**src/rtl/rx_bit_timer.sv**
```systemverilog
// Oversampling bit/frame timer for the UART receiver: counts prescale edges per bit
// and bits per frame after a start edge. Optional second stop bit: RX_TIMER_STOP2_EN.
module rx_bit_timer #(
    parameter int PRESCALE_W = 6,
    parameter int BIT_CNT_W  = 4
) (
    input  logic                  clk,
    input  logic                  rst,
    input  logic [PRESCALE_W-1:0] prescale,
    input  logic [3:0]            data_bits,
    input  logic                  par_en,
`ifdef RX_TIMER_STOP2_EN
    input  logic                  stop2,
`endif
    input  logic                  start,
    input  logic                  abort,
    output logic                  busy,
    output logic [PRESCALE_W-1:0] edge_cnt,
    output logic [BIT_CNT_W-1:0]  bit_cnt,
    output logic                  sample_stb,
    output logic                  sample_last,
    output logic                  bit_done,
    output logic                  frame_done
);

    typedef enum logic {
        IDLE = 1'b0,
        RUN  = 1'b1
    } state_t;

    state_t                state_q;
    logic [PRESCALE_W-1:0] p_q;
    logic [PRESCALE_W-1:0] p_d;
    logic [BIT_CNT_W-1:0]  f_q;
    logic [BIT_CNT_W-1:0]  f_d;
    logic [PRESCALE_W-1:0] edge_q;
    logic [BIT_CNT_W-1:0]  bit_q;
    logic [3:0]            d_clamp;
    logic                  stop_extra;
    logic [PRESCALE_W-1:0] mid;
    logic                  run;

    // Frame configuration, captured only when a frame starts.
    always_comb begin
        p_d = (prescale < PRESCALE_W'(4)) ? PRESCALE_W'(4) : prescale;
        if (data_bits < 4'd5) begin
            d_clamp = 4'd5;
        end else if (data_bits > 4'd9) begin
            d_clamp = 4'd9;
        end else begin
            d_clamp = data_bits;
        end
`ifdef RX_TIMER_STOP2_EN
        stop_extra = stop2;
`else
        stop_extra = 1'b0;
`endif
        // start bit + data + parity + (1 + optional second) stop bits
        f_d = BIT_CNT_W'(2) + BIT_CNT_W'(d_clamp) + BIT_CNT_W'(par_en)
            + BIT_CNT_W'(stop_extra);
    end

    always_ff @(posedge clk or negedge rst) begin
        if (!rst) begin
            state_q <= IDLE;
            p_q     <= PRESCALE_W'(4);
            f_q     <= '0;
            edge_q  <= '0;
            bit_q   <= '0;
        end else if (abort) begin
            state_q <= IDLE;
            edge_q  <= '0;
            bit_q   <= '0;
        end else begin
            case (state_q)
                IDLE: begin
                    edge_q <= '0;
                    bit_q  <= '0;
                    if (start) begin
                        p_q     <= p_d;
                        f_q     <= f_d;
                        state_q <= RUN;
                    end
                end
                RUN: begin
                    if (edge_q == p_q - PRESCALE_W'(1)) begin
                        edge_q <= '0;
                        if (bit_q == f_q - BIT_CNT_W'(1)) begin
                            bit_q   <= '0;
                            state_q <= IDLE;
                        end else begin
                            bit_q <= bit_q + BIT_CNT_W'(1);
                        end
                    end else begin
                        edge_q <= edge_q + PRESCALE_W'(1);
                    end
                end
                default: begin
                    state_q <= IDLE;
                    edge_q  <= '0;
                    bit_q   <= '0;
                end
            endcase
        end
    end

    // P >= 4 guarantees M-1 >= 1 and M+1 <= P-1, so the three samples fit in every bit.
    assign mid         = p_q >> 1;
    assign run         = (state_q == RUN);
    assign busy        = run;
    assign edge_cnt    = edge_q;
    assign bit_cnt     = bit_q;
    assign sample_stb  = run && ((edge_q == mid - PRESCALE_W'(1)) || (edge_q == mid)
                                 || (edge_q == mid + PRESCALE_W'(1)));
    assign sample_last = run && (edge_q == mid + PRESCALE_W'(1));
    assign bit_done    = run && (edge_q == p_q - PRESCALE_W'(1));
    assign frame_done  = bit_done && (bit_q == f_q - BIT_CNT_W'(1));

endmodule
```
**config.mk**
```make
export PLATFORM = asap7
export DESIGN_NAME = rx_bit_timer
export DESIGN_NICKNAME = d
export VERILOG_FILES = /design/src/rtl/rx_bit_timer.sv
export SDC_FILE = /design/constraint.sdc
export NUM_CORES = 1
export LEC_CHECK = 0
export BUFFER_PORTS_ARGS = -buffer_cell BUFx2_ASAP7_75t_R
export CORE_ASPECT_RATIO = 0.9
export CORE_MARGIN = 1.5
export CORE_UTILIZATION = 57
export CORNER = TC
export DETAILED_ROUTE_END_ITERATION = 7
export PLACE_DENSITY = 0.82
export REMOVE_ABC_BUFFERS = 1
export SYNTH_ARGS = -nofsm -noshare
export SYNTH_HDL_FRONTEND = slang
export SYNTH_SLANG_ARGS = --single-unit
```
**constraint.sdc**
```tcl
# times in ps, capacitances in fF
create_clock -name clk -period 390 [get_ports clk]
set_clock_uncertainty 20 [all_clocks]
set_input_delay 39 -clock clk [delete_from_list [all_inputs] [get_ports clk]]
set_output_delay 39 -clock clk [all_outputs]
set_load 2 [all_outputs]
```
# Word-level counts from Yosys, hierarchy flattened
# Cells that the tools add are included.
[word_totals]
output_inout_bits = 15
register_bits = 21
elab_cells = 46
[op_classes]
n_mux = 15
magnitude_cmp = 3
reduce_logical = 7
eq_ne = 6
addsub = 8
n_bitwise = 2
[op_table]
columns = ["operator", "count"]
rows = [
  ["$mux 4", 5],
  ["$eq 6x6->1", 3],
  ["$mux 6", 3],
  ["$pmux 6 s2", 1],
  ["$pmux 4 s2", 1],
  ["$add 5x1->6 const B", 1],
  ["$add 6x1->6 const B", 1],
  ["$eq 6x5->1", 1],
  ["$lt 6x3->1 const B", 1],
  ["$sub 5x1->6 const B", 1],
  ["$sub 6x1->6 const B", 1],
  ["$add 2x4->4 const A", 1],
  ["$add 4x1->4", 1],
  ["$add 4x1->4 const B", 1],
  ["$eq 4x4->1", 1],
  ["$gt 4x4->1 const B", 1],
  ["$logic_and 1x1->1", 4],
  ["$lt 4x3->1 const B", 1],
  ["$mux 1", 4],
  ["$sub 4x1->4 const B", 1],
  ["$ne 3x2->1 const B", 1],
  ["$reduce_and 3->1", 1],
  ["$logic_or 1x1->1", 2],
  ["$not 1->1", 2],
  ["$pmux 1 s2", 1],
]

# Longest topological paths before layout
# Gate-level depths: netlist (run 1).
[logic_depth]
ltp_word = 6
ltp_mapped = 7
ltp_nobuf = 6

# Least setup slack after synthesis (run 1)
# No wires, ideal clock.
[synth_timing]
path_kind = "register -> output"
from = "reg p_q[1]"
to = "out sample_stb"
t_required_ps = 331.0
stages_incl_launch_ff = 7
path_buffers = 1
arrival_ps = 254.9
setup_slack_ps = 76.1
path_cell_list = "DFFASRHQNx1 BUFx4f AND4x1 XNOR2x2 AO221x1 AO32x1 AO21x1"
[synth_between]
elab_chain_cells = 5
word_cells_on_any_way = 8
classes_between = "add/sub: 2; eq/ne: 3; reduce/logical: 3"
[synth_lines]
columns = ["element", "line", "source"]
rows = [
  ["from (decl)", "32", "logic [PRESCALE_W-1:0] p_q;"],
  ["from (signal assigned)", "80", "p_q <= p_d;"],
  ["$sub 5x1->6", "113", "assign sample_stb = run && ((edge_q == mid - PRESCALE_W'(1)) || (edge_q == mid)"],
  ["$eq 6x6->1", "113", ""],
  ["$logic_or 1x1->1", "113", ""],
  ["$logic_or 1x1->1 *", "114", "|| (edge_q == mid + PRESCALE_W'(1)));"],
  ["$logic_and 1x1->1 *", "113", ""],
  ["to (decl)", "20", "output logic sample_stb,"],
]
# Mark *: on every way between the ends. The rest lies on a longest branch, timed or not.

# Worst setup path after layout (run 1)
[layout_timing]
from = "reg p_q[4]"
to = "out frame_done"
[layout_between]
elab_chain_cells = 4
[layout_lines]
columns = ["element", "line", "source"]
rows = [
  ["$sub 6x1->6", "116", "assign bit_done = run && (edge_q == p_q - PRESCALE_W'(1));"],
  ["$eq 6x6->1", "116", ""],
  ["$logic_and 1x1->1", "116", ""],
  ["$logic_and 1x1->1", "117", "assign frame_done = bit_done && (bit_q == f_q - BIT_CNT_W'(1));"],
  ["to (decl)", "23", "output logic frame_done"],
]
# No other way between the ends.

==> flow_metrics.env, run 1 <==
export IMPL_cts_clk_slew_worst_paths_ps=35
export IMPL_grt_pass1_wl_um=774
export IMPL_avgSynthCellArea_um2=0.133
export IMPL_setup_worst_path_end_class="output port"
export IMPL_rsz0062_at_grt="true"
export IMPL_hold_path_end="p_q[1]$_DFFE_PN0P_"
export IMPL_use_m2=0.144
export IMPL_worst_slew_pin_slew_ps=95.8
export IMPL_tritoncts="done"
export IMPL_vias_per_cell=6.53
export IMPL_drive_above_1_share=0.397
export IMPL_clk_root_buffer_cell="BUFx2"
export IMPL_crit_arrival_ps=325
export IMPL_period_minus_slack_ps=384
export IMPL_fin_setup_tns_ps=0
export IMPL_synthArstFlopShare=1.00
export IMPL_die_h_um=9.28
export IMPL_syn_cell_area_um2=25.0
export IMPL_critical_path_max_fanout=6
export IMPL_slew_headroom=0.701
export IMPL_yosys_warnings=1
export IMPL_ys_ff_latch=21
export IMPL_finalPower_uw=175
export IMPL_min_from="prescale[1]"
export IMPL_num_rows=22
export IMPL_drcViolationCount=0
export IMPL_critical_path_class="register to output port"
export IMPL_leakagePower_uw=0.0237
export IMPL_ir_drop_mv=2.44
export IMPL_m4_usage=0.0211
export IMPL_ant_nets=0
export IMPL_dieArea_um2=92.7
export IMPL_cts_buffer_depth=2
export IMPL_status="complete, no violations"
export IMPL_cts_sinks=21
export IMPL_drv_cap=0
export IMPL_finalCritPeriodShare=0.985
export IMPL_r2r_start="p_q[1]$_DFFE_PN0P_"
export IMPL_stdcell_count=306
export IMPL_cts_buffers=3
export IMPL_fmax_mhz=2600
export IMPL_h_tree_depth=1
export IMPL_clk_latency_ps=47
export IMPL_grtUsageTotal=0.0629
export IMPL_hold_viol_final=0
export IMPL_antenna_cells=0
export IMPL_hold_depth=3
export IMPL_io_pins=30
export IMPL_gp_congestion=0.530
export IMPL_hold_path_class="input port to register"
export IMPL_ff2ff_setup_slack_ps=37
export IMPL_place_hpwl_um=372
export IMPL_synth_flop_cell="DFFASRHQNx1"
export IMPL_routedWlPerCell_um=1.61
export IMPL_fp_coreArea_um2=41.4
export IMPL_placed_cells=276
export IMPL_yosysTopAreaCell="DFFASRHQNx1"
export IMPL_die_w_um=9.98
export IMPL_routed_wl_um=492
export IMPL_grt_ovfl_total=0
export IMPL_design_area_um2=31.3
export IMPL_syn2layout_area_growth_pct=25.0
export IMPL_setup_viol=0
export IMPL_io_buffers=29
export IMPL_slew_violations=0
export IMPL_grt_max_degree=21
export IMPL_placed_area_um2=28.5
export IMPL_grt_pass1_vias=1739
export IMPL_worst_setup_path_start_kind="register"
export IMPL_grt_busiest_layer="M2"
export IMPL_synth_top_area_frac=0.318
export IMPL_worstPathRequired_ps=331
export IMPL_start_util=0.604
export IMPL_grt_use_m3=0.126
export IMPL_synth_cells=188
export IMPL_drtPass1Iterations=4
export IMPL_first_iter_violations=44
export IMPL_ff2ff_path_depth=9
export IMPL_r2r_end="edge_cnt[3]$_DFF_PN0_"
export IMPL_yosys_top_cells_area="DFFASRHQNx1 (32%), XNOR2x2 (9.6%), AO21x1 (6.6%)"
export IMPL_final_util=0.755
export IMPL_dr_total_vias=1997
export IMPL_synth_cell_types=37
export IMPL_fin_nets=278
export IMPL_p_per_area_mw_per_mm2=5610
export IMPL_ys_seq_area_frac=0.318
cells in the mapped netlist (2+ instances only):
master,number
INVx1,27
DFFASRHQNx1,21
AO21x1,19
XNOR2x2,15
NAND2x1,12
OR3x1,12
NOR2x1,10
AND3x1,5
BUFx6f,5
OA211x2,5
AND2x2,4
AND3x2,4
AND4x1,4
OAI21x1,4
OR4x1,4
AND5x1,3
AO22x1,3
AOI21x1,3
AOI221x1,3
OR2x2,3
XOR2x2,3
BUFx2,2
NAND3x1,2
OA21x2,2
through the flow:
step / setup WS (ps) / hold slack [ps]
after global routing: -3.70 / 1.47
after floorplan: 54.6 / -7.67
after global placement: 52.5 / 34.9
after CTS: 2.14 / 1.79
final: 5.98 / 2.68
after detailed placement: 50.4 / 35.3
kinds of logic after synthesis:
group                     synth area share
and+or+nand+nor                      0.261
AOI/OAI and AO/OA                    0.203
buffers and inverters               0.0927
DFF                                  0.318
xor gates and xnor gates             0.122
other                              0.00175
layout by cell type, fill, tap and decap left out, types with 10 or more instances in the layout:
cell type    instances
AO21x1              19
DFFASRHQNx1         21
INVx1               27
TIEHIx1             21
NOR2x1              10
NAND2x1             11
BUFx2               42
OR3x1               12
BUFx3               19
XNOR2x2             15
layout make-up:
type	instances	area [um2]
repair buffers	59	4.72
well taps	44	1.28
inverters	28	1.24
multi-input cells	129	14.8
tie cells	21	0.919
fillers	204	10.1
clock buffers	4	0.292
flip-flops and latches	21	7.96
flip-flops by register name, indices dropped and copies added, names as in the netlist:
signal    cells
busy          1
f_q           4
bit_cnt       4
edge_cnt      6
p_q           6
worst max-delay path, stage by stage, from the launching register on:
cell and delay [ps]:
DFFASRHQNx1 85, XOR2x2 47, AO211x2 29, AND5x2 45
AND3x4 31, NAND2x2 9, INVx1 11, BUFx3 19
report_power, final:
| group | total (uW) | internal (uW) | switching (uW) |
|---|---|---|---|
| sequential | 58.9 | 51.2 | 7.67 |
| combinational | 86.8 | 46.0 | 40.7 |
| clock | 29.7 | 10.5 | 19.2 |
| total | 175 | 108 | 67.5 |
layer usage:
layer	vias up	routed length, um
M1	771	-
M2	1064	184
M3	145	236
M4	17	58
M5	0	13
M6	0	0
M7	-	0
worst max path at each step:
stage	start	endpoint	slack [ps]
floorplan	p_q[1]$_DFFE_PN0P_	edge_cnt[2]$_DFF_PN0_	55
global placement	p_q[1]$_DFFE_PN0P_	frame_done	52
detailed placement	p_q[1]$_DFFE_PN0P_	frame_done	50
CTS	p_q[4]$_DFFE_PN0P_	frame_done	2
global route	p_q[4]$_DFFE_PN0P_	frame_done	-4
finish	p_q[4]$_DFFE_PN0P_	frame_done	6
repair_timing:
action / 4_1_cts / 5_1_grt
gates cloned: 0 / 0
setup buffers: 4 / 11
hold buffers: 11 / 0
endpoints found under the setup margin: 2 / 2
pin swaps: 0 / 8
hold endpoints to repair: 28 / 0
gates resized for setup: 0 / 4
Note: power is estimated with default switching activity, not from simulation.
==> run 2, diff against run 1 <==
CTS_BUF_LIST = BUFx16f_ASAP7_75t_R   (was not set)
==> flow_metrics.env, run 2 (synthesis results as in run 1) <==
export IMPL_status="complete, no violations"
export IMPL_cp_slowest_stage_delay_ps=83
export IMPL_num_rows=22
export IMPL_syn2layout_area_growth_pct=20.1
export IMPL_drive_above_1_share=0.336
export IMPL_drcViolationCount=0
export IMPL_critical_path_max_fanout=7
export IMPL_clk_root_buffer_cell="BUFx16f"
export IMPL_p_per_area_mw_per_mm2=7160
export IMPL_rsz0062_at_grt="false"
export IMPL_dr_total_vias=1898
export IMPL_p_switching_uw=70.5
export IMPL_routed_wl_um=477
export IMPL_drtPass1Iterations=4
export IMPL_worst_slew_pin_slew_ps=98.3
export IMPL_grtUsageTotal=0.0611
export IMPL_ir_drop_mv=3.29
export IMPL_grt_ovfl_total=0
export IMPL_placed_cells=276
export IMPL_grt_max_degree=22
export IMPL_finalCritPeriodShare=0.966
export IMPL_setup_viol=0
export IMPL_p_comb_frac=0.356
export IMPL_first_iter_violations=43
export IMPL_grt_pass1_wl_um=754
export IMPL_hold_viol_final=0
export IMPL_wl_m4_um=44
export IMPL_crit_arrival_ps=318
export IMPL_ff2ff_path_depth=6
export IMPL_setup_worst_path_end_class="output port"
export IMPL_drv_cap=0
export IMPL_cts_sinks=21
export IMPL_cts_buffers=3
export IMPL_design_area_um2=30.0
export IMPL_routedWlPerCell_um=1.67
export IMPL_fmax_mhz=2660
export IMPL_vias_per_cell=6.66
export IMPL_finalPower_uw=215
export IMPL_io_buffers=29
export IMPL_min_from="prescale[0]"
export IMPL_hold_path_class="input port to register"
export IMPL_leakagePower_uw=0.0223
export IMPL_ant_nets=0
export IMPL_tritoncts="done"
export IMPL_antenna_cells=0
export IMPL_critical_path_class="register to output port"
export IMPL_clkPwrFrac=0.363
export IMPL_slowest_stage="DFFASRHQNx1"
export IMPL_wl_m2_um=185
export IMPL_hold_depth=2
export IMPL_grt_pass1_vias=1641
export IMPL_cts_repair_resize_count=0
export IMPL_slew_violations=0
export IMPL_top_layer_used="M5"
export IMPL_cp_cell_sequence="BUFx3 -> XNOR2x2 -> AO21x1 -> AND4x1 -> AND4x1 -> AO21x1 -> BUFx2"
export IMPL_cts_buffer_depth=2
export IMPL_placed_area_um2=28.5
export IMPL_fp_coreArea_um2=41.4
export IMPL_final_common_cell="BUFx2"
export IMPL_r2r_start="p_q[2]$_DFFE_PN1P_"
export IMPL_intPower_uw=145
export IMPL_cts_clk_slew_worst_paths_ps=11
export IMPL_io_pins=30
export IMPL_gp_congestion=0.530
export IMPL_stdcell_count=285
export IMPL_worst_setup_path_start_kind="register"
export IMPL_period_minus_slack_ps=377
export IMPL_start_util=0.604
export IMPL_ff2ff_setup_slack_ps=62
export IMPL_place_hpwl_um=372
export IMPL_switching_share=0.328
export IMPL_die_h_um=9.28
export IMPL_dieArea_um2=92.7
export IMPL_fin_nets=257
export IMPL_fin_setup_tns_ps=0
export IMPL_wl_m3_um=233
export IMPL_die_w_um=9.98
export IMPL_h_tree_depth=1
export IMPL_startpoint="p_q[2]$_DFFE_PN1P_"
export IMPL_final_cell_mix="BUFx2 (30), INVx1 (28), DFFASRHQNx1 (21), TIEHIx1 (21), AO21x1 (19)"
export IMPL_worstPathRequired_ps=331
export IMPL_seqPwrFrac=0.281
export IMPL_slew_headroom=0.693
export IMPL_clk_latency_ps=37
-- run 2: changes by cell type in the layout (fill, tap and decap cells not counted), sizes merged --
cell and delta:
INV +1, BUF -22
-- run 2: per-stage QoR --
| step | hold slack (ps) | util | setup slack (ps) |
|---|---|---|---|
| after global routing | 2.71 | 0.726 | 4.31 |
| after CTS | 2.70 | 0.716 | 8.81 |
| after global placement | 34.9 | 0.690 | 52.5 |
| after floorplan | -7.67 | - | 54.6 |
| final | 2.47 | 0.726 | 13.4 |
| after detailed placement | 35.3 | 0.690 | 50.4 |
-- run 2: what timing repair did --
item                                    in CTS  in global routing
setup buffers                                0                  4
endpoints found under the hold margin       20                  0
endpoints found under the setup margin       0                  1
hold buffers                                 1                  0
-- run 2: power by group through the flow --
stage               Combinational (uW)  Sequential [uW]  Clock, uW
floorplan                         56.5             63.6          0
global placement                  68.7             63.3          0
detailed placement                69.4             63.3          0
CTS                               70.0             62.7       78.3
global route                      80.0             60.9       80.0
finish                            76.6             60.5       78.0
-- run 2: layout make-up --
| type | count | area [um2] |
|---|---|---|
| clock inverters | 1 | 0.0437 |
| tie cells | 21 | 0.919 |
| inverters | 28 | 1.24 |
| repair buffers | 38 | 2.95 |
| fillers | 225 | 11.3 |
| clock buffers | 3 | 0.962 |
| flip-flops and latches | 21 | 7.96 |
| multi-input cells | 129 | 14.7 |
| well taps | 44 | 1.28 |
-- run 2: per-layer routing --
layer	GRT usage	vias up
M1	-	729
M2	0.144	1032
M3	0.120	120
M4	0.0180	17
M5	0.0153	0
M6	0	0
M7	0	-
-- run 2: worst paths after layout --
kind | end
worst min-delay path | p_q[0]$_DFFE_PN0P_
min in group asynchronous | bit_cnt[2]$_DFFE_PN0P_
worst max-delay path | sample_stb
worst min register to register | f_q[3]$_DFFE_PN0P_
worst max register to register | edge_cnt[3]$_DFF_PN0_
max in group asynchronous | p_q[2]$_DFFE_PN1P_
-- run 2: worst max-delay path: cells and delay by family (launching register included) --
| family | cells | cell delay, ps |
|---|---|---|
| AO/OA/AOI/OAI | 2 | 36 |
| XOR/XNOR | 1 | 36 |
| buffers and inverters | 2 | 59 |
| flip-flops | 1 | 83 |
| AND/OR/NAND/NOR | 2 | 65 |
==> run 3, diff against run 2 <==
--- a/config.mk
+++ b/config.mk
@@ -14,3 +14,3 @@
 export DETAILED_ROUTE_END_ITERATION = 7
-export PLACE_DENSITY = 0.82
+export PLACE_DENSITY = 0.81
 export REMOVE_ABC_BUFFERS = 1
==> constraint.sdc (replaced) <==
# times in ps, capacitances in fF
create_clock -name clk -period 390 [get_ports clk]
set_clock_uncertainty 20 [all_clocks]
set_input_delay 19.5 -clock clk [delete_from_list [all_inputs] [get_ports clk]]
set_output_delay 19.5 -clock clk [all_outputs]
set_load 2 [all_outputs]
==> flow_metrics.env, run 3 (synthesis results as in run 1) <==
export IMPL_status="complete, no violations"
export IMPL_final_common_cell="BUFx2"
export IMPL_switching_share=0.328
export IMPL_grt_pass1_vias=1684
export IMPL_antenna_cells=0
export IMPL_slowest_stage="DFFASRHQNx1"
export IMPL_tritoncts="done"
export IMPL_setup_viol=0
export IMPL_holdWs_ps=0.235
export IMPL_slew_violations=0
export IMPL_fp_coreArea_um2=41.4
export IMPL_place_hpwl_um=374
export IMPL_final_cell_mix="BUFx2 (40), INVx1 (28), DFFASRHQNx1 (21), TIEHIx1 (21), AO21x1 (19)"
export IMPL_finalPower_uw=213
export IMPL_p_per_area_mw_per_mm2=7010
export IMPL_slew_headroom=0.694
export IMPL_start_util=0.604
export IMPL_routed_wl_um=475
export IMPL_fin_nets=263
export IMPL_critical_path_class="register to output port"
export IMPL_clkPwrFrac=0.368
export IMPL_cts_sinks=21
export IMPL_worst_setup_path_start_kind="register"
export IMPL_drv_cap=0
export IMPL_rsz0062_at_grt="false"
export IMPL_fin_setup_tns_ps=0
export IMPL_hold_path_class="input port to register"
export IMPL_p_switching_uw=69.7
export IMPL_crit_buf_inv=2
export IMPL_cp_cell_sequence="BUFx3 -> AND4x1 -> XNOR2x2 -> AO221x1 -> AO32x1 -> AO21x1 -> BUFx2"
export IMPL_fillers=239
export IMPL_worst_slew_pin_slew_ps=97.9
export IMPL_intPower_uw=143
export IMPL_h_tree_depth=1
export IMPL_hold_viol_final=0
export IMPL_cts_clk_slew_worst_paths_ps=11
export IMPL_leakagePower_uw=0.0224
export IMPL_die_h_um=9.28
export IMPL_routedWlPerCell_um=1.63
export IMPL_clk_latency_ps=37
export IMPL_critical_path_max_fanout=8
export IMPL_fmax_mhz=2700
export IMPL_worstPathRequired_ps=351
export IMPL_grtUsageTotal=0.0613
export IMPL_grt_max_degree=21
export IMPL_final_util=0.734
export IMPL_clk_root_buffer_cell="BUFx16f"
export IMPL_finalCritPeriodShare=0.949
export IMPL_vias_per_cell=6.54
export IMPL_drtPass1Iterations=4
export IMPL_critPathTopFamily="compound AO/OA/AOI/OAI gates"
export IMPL_drive_above_1_share=0.352
export IMPL_ant_nets=0
export IMPL_grt_pass1_wl_um=750
export IMPL_cts_repair_resize_count=0
export IMPL_seqPwrFrac=0.292
export IMPL_cts_buffer_depth=2
export IMPL_io_buffers=29
export IMPL_die_w_um=9.98
export IMPL_ir_drop_mv=3.26
export IMPL_first_iter_violations=44
export IMPL_cts_buffers=3
export IMPL_gp_congestion=0.522
export IMPL_dieArea_um2=92.7
export IMPL_period_minus_slack_ps=370
export IMPL_cp_slowest_stage_delay_ps=77
export IMPL_grt_ovfl_total=0
export IMPL_dr_total_vias=1904
export IMPL_p_comb_frac=0.340
export IMPL_setup_worst_path_end_class="output port"
export IMPL_num_rows=22
export IMPL_drcViolationCount=0
export IMPL_io_pins=30
export IMPL_syn2layout_area_growth_pct=21.4
export IMPL_crit_arrival_ps=330
export IMPL_postCtsSetupBuffers=0
==> run 3: cell count changes in the layout (fill, tap and decap cells not counted) <==
cell	before	now
BUFx2	30	40
BUFx6f	1	0
BUFx3	7	4
==> run 3: timing repair <==
item / 4_1_cts / 5_1_grt
endpoints found under the hold margin: 28 / 0
setup endpoints to repair: 0 / 0
hold buffers: 11 / 0
==> run 3: path summary, 6_finish.rpt <==
kind / startpoint / to / slack [ps] / depth (start not counted)
hold reg to reg: f_q[3]$_DFFE_PN0P_ / f_q[3]$_DFFE_PN0P_ / 39 / 1
setup / recovery: p_q[1]$_DFFE_PN0P_ / sample_stb / 20 / 7
hold / removal: prescale[0] / p_q[0]$_DFFE_PN0P_ / 0.2 / 3
setup reg to reg: p_q[3]$_DFFE_PN0P_ / edge_cnt[4]$_DFF_PN0_ / 51 / 6
max in group asynchronous: rst / p_q[3]$_DFFE_PN0P_ / 284 / 5
min in group asynchronous: rst / p_q[2]$_DFFE_PN1P_ / 0.3 / 4
==> run 3: stage by stage <==
step | setup slack (ps) | instances | cell area (um2)
2_1_floorplan | 54.6 | 199 | 24.8
3_3_place_gp | 59.3 | 276 | 28.5
3_5_place_dp | 56.2 | 276 | 28.5
4_1_cts | 21.8 | 291 | 30.4
5_1_grt | 13.2 | 291 | 30.4
6_report | 20.1 | 291 | 30.4
==> run 3: cell type report <==
class                      instances  area [um2]  share of cell area
sequential                        21        7.96               0.262
inverter                          28        1.24              0.0408
tie                               21       0.919              0.0303
tap                               44        1.28              0.0423
multi-input combinational        129        14.7               0.484
clock inverter                     1      0.0437             0.00144
timing repair buffer              44        3.27               0.108
clock buffer                       3       0.962              0.0317
==> run 3: worst reg2reg max path: stages, from the launching register on <==
cell and delay (ps):
DFFASRHQNx1 90, AND5x1 55, XNOR2x1 25, AOI221x1 29, NAND2x1 37, AND3x1 36
AND3x2 30
==> run 3: power by group through the flow <==
stage | clock network (uW) | logic (uW) | registers (uW)
3_5_place_dp | 0 | 69.6 | 62.8
4_1_cts | 78.4 | 71.9 | 62.1
2_1_floorplan | 0 | 56.5 | 63.6
5_1_grt | 80.0 | 75.2 | 62.7
3_3_place_gp | 0 | 69.1 | 62.7
6_report | 78.3 | 72.3 | 62.1
==> run 3: routing by layer <==
metal / routed length (um) / GRT usage
M2: 179 / 0.139
M3: 229 / 0.122
M4: 51 / 0.0193
M5: 15 / 0.0175
M6: 0 / 0
M7: 0 / 0
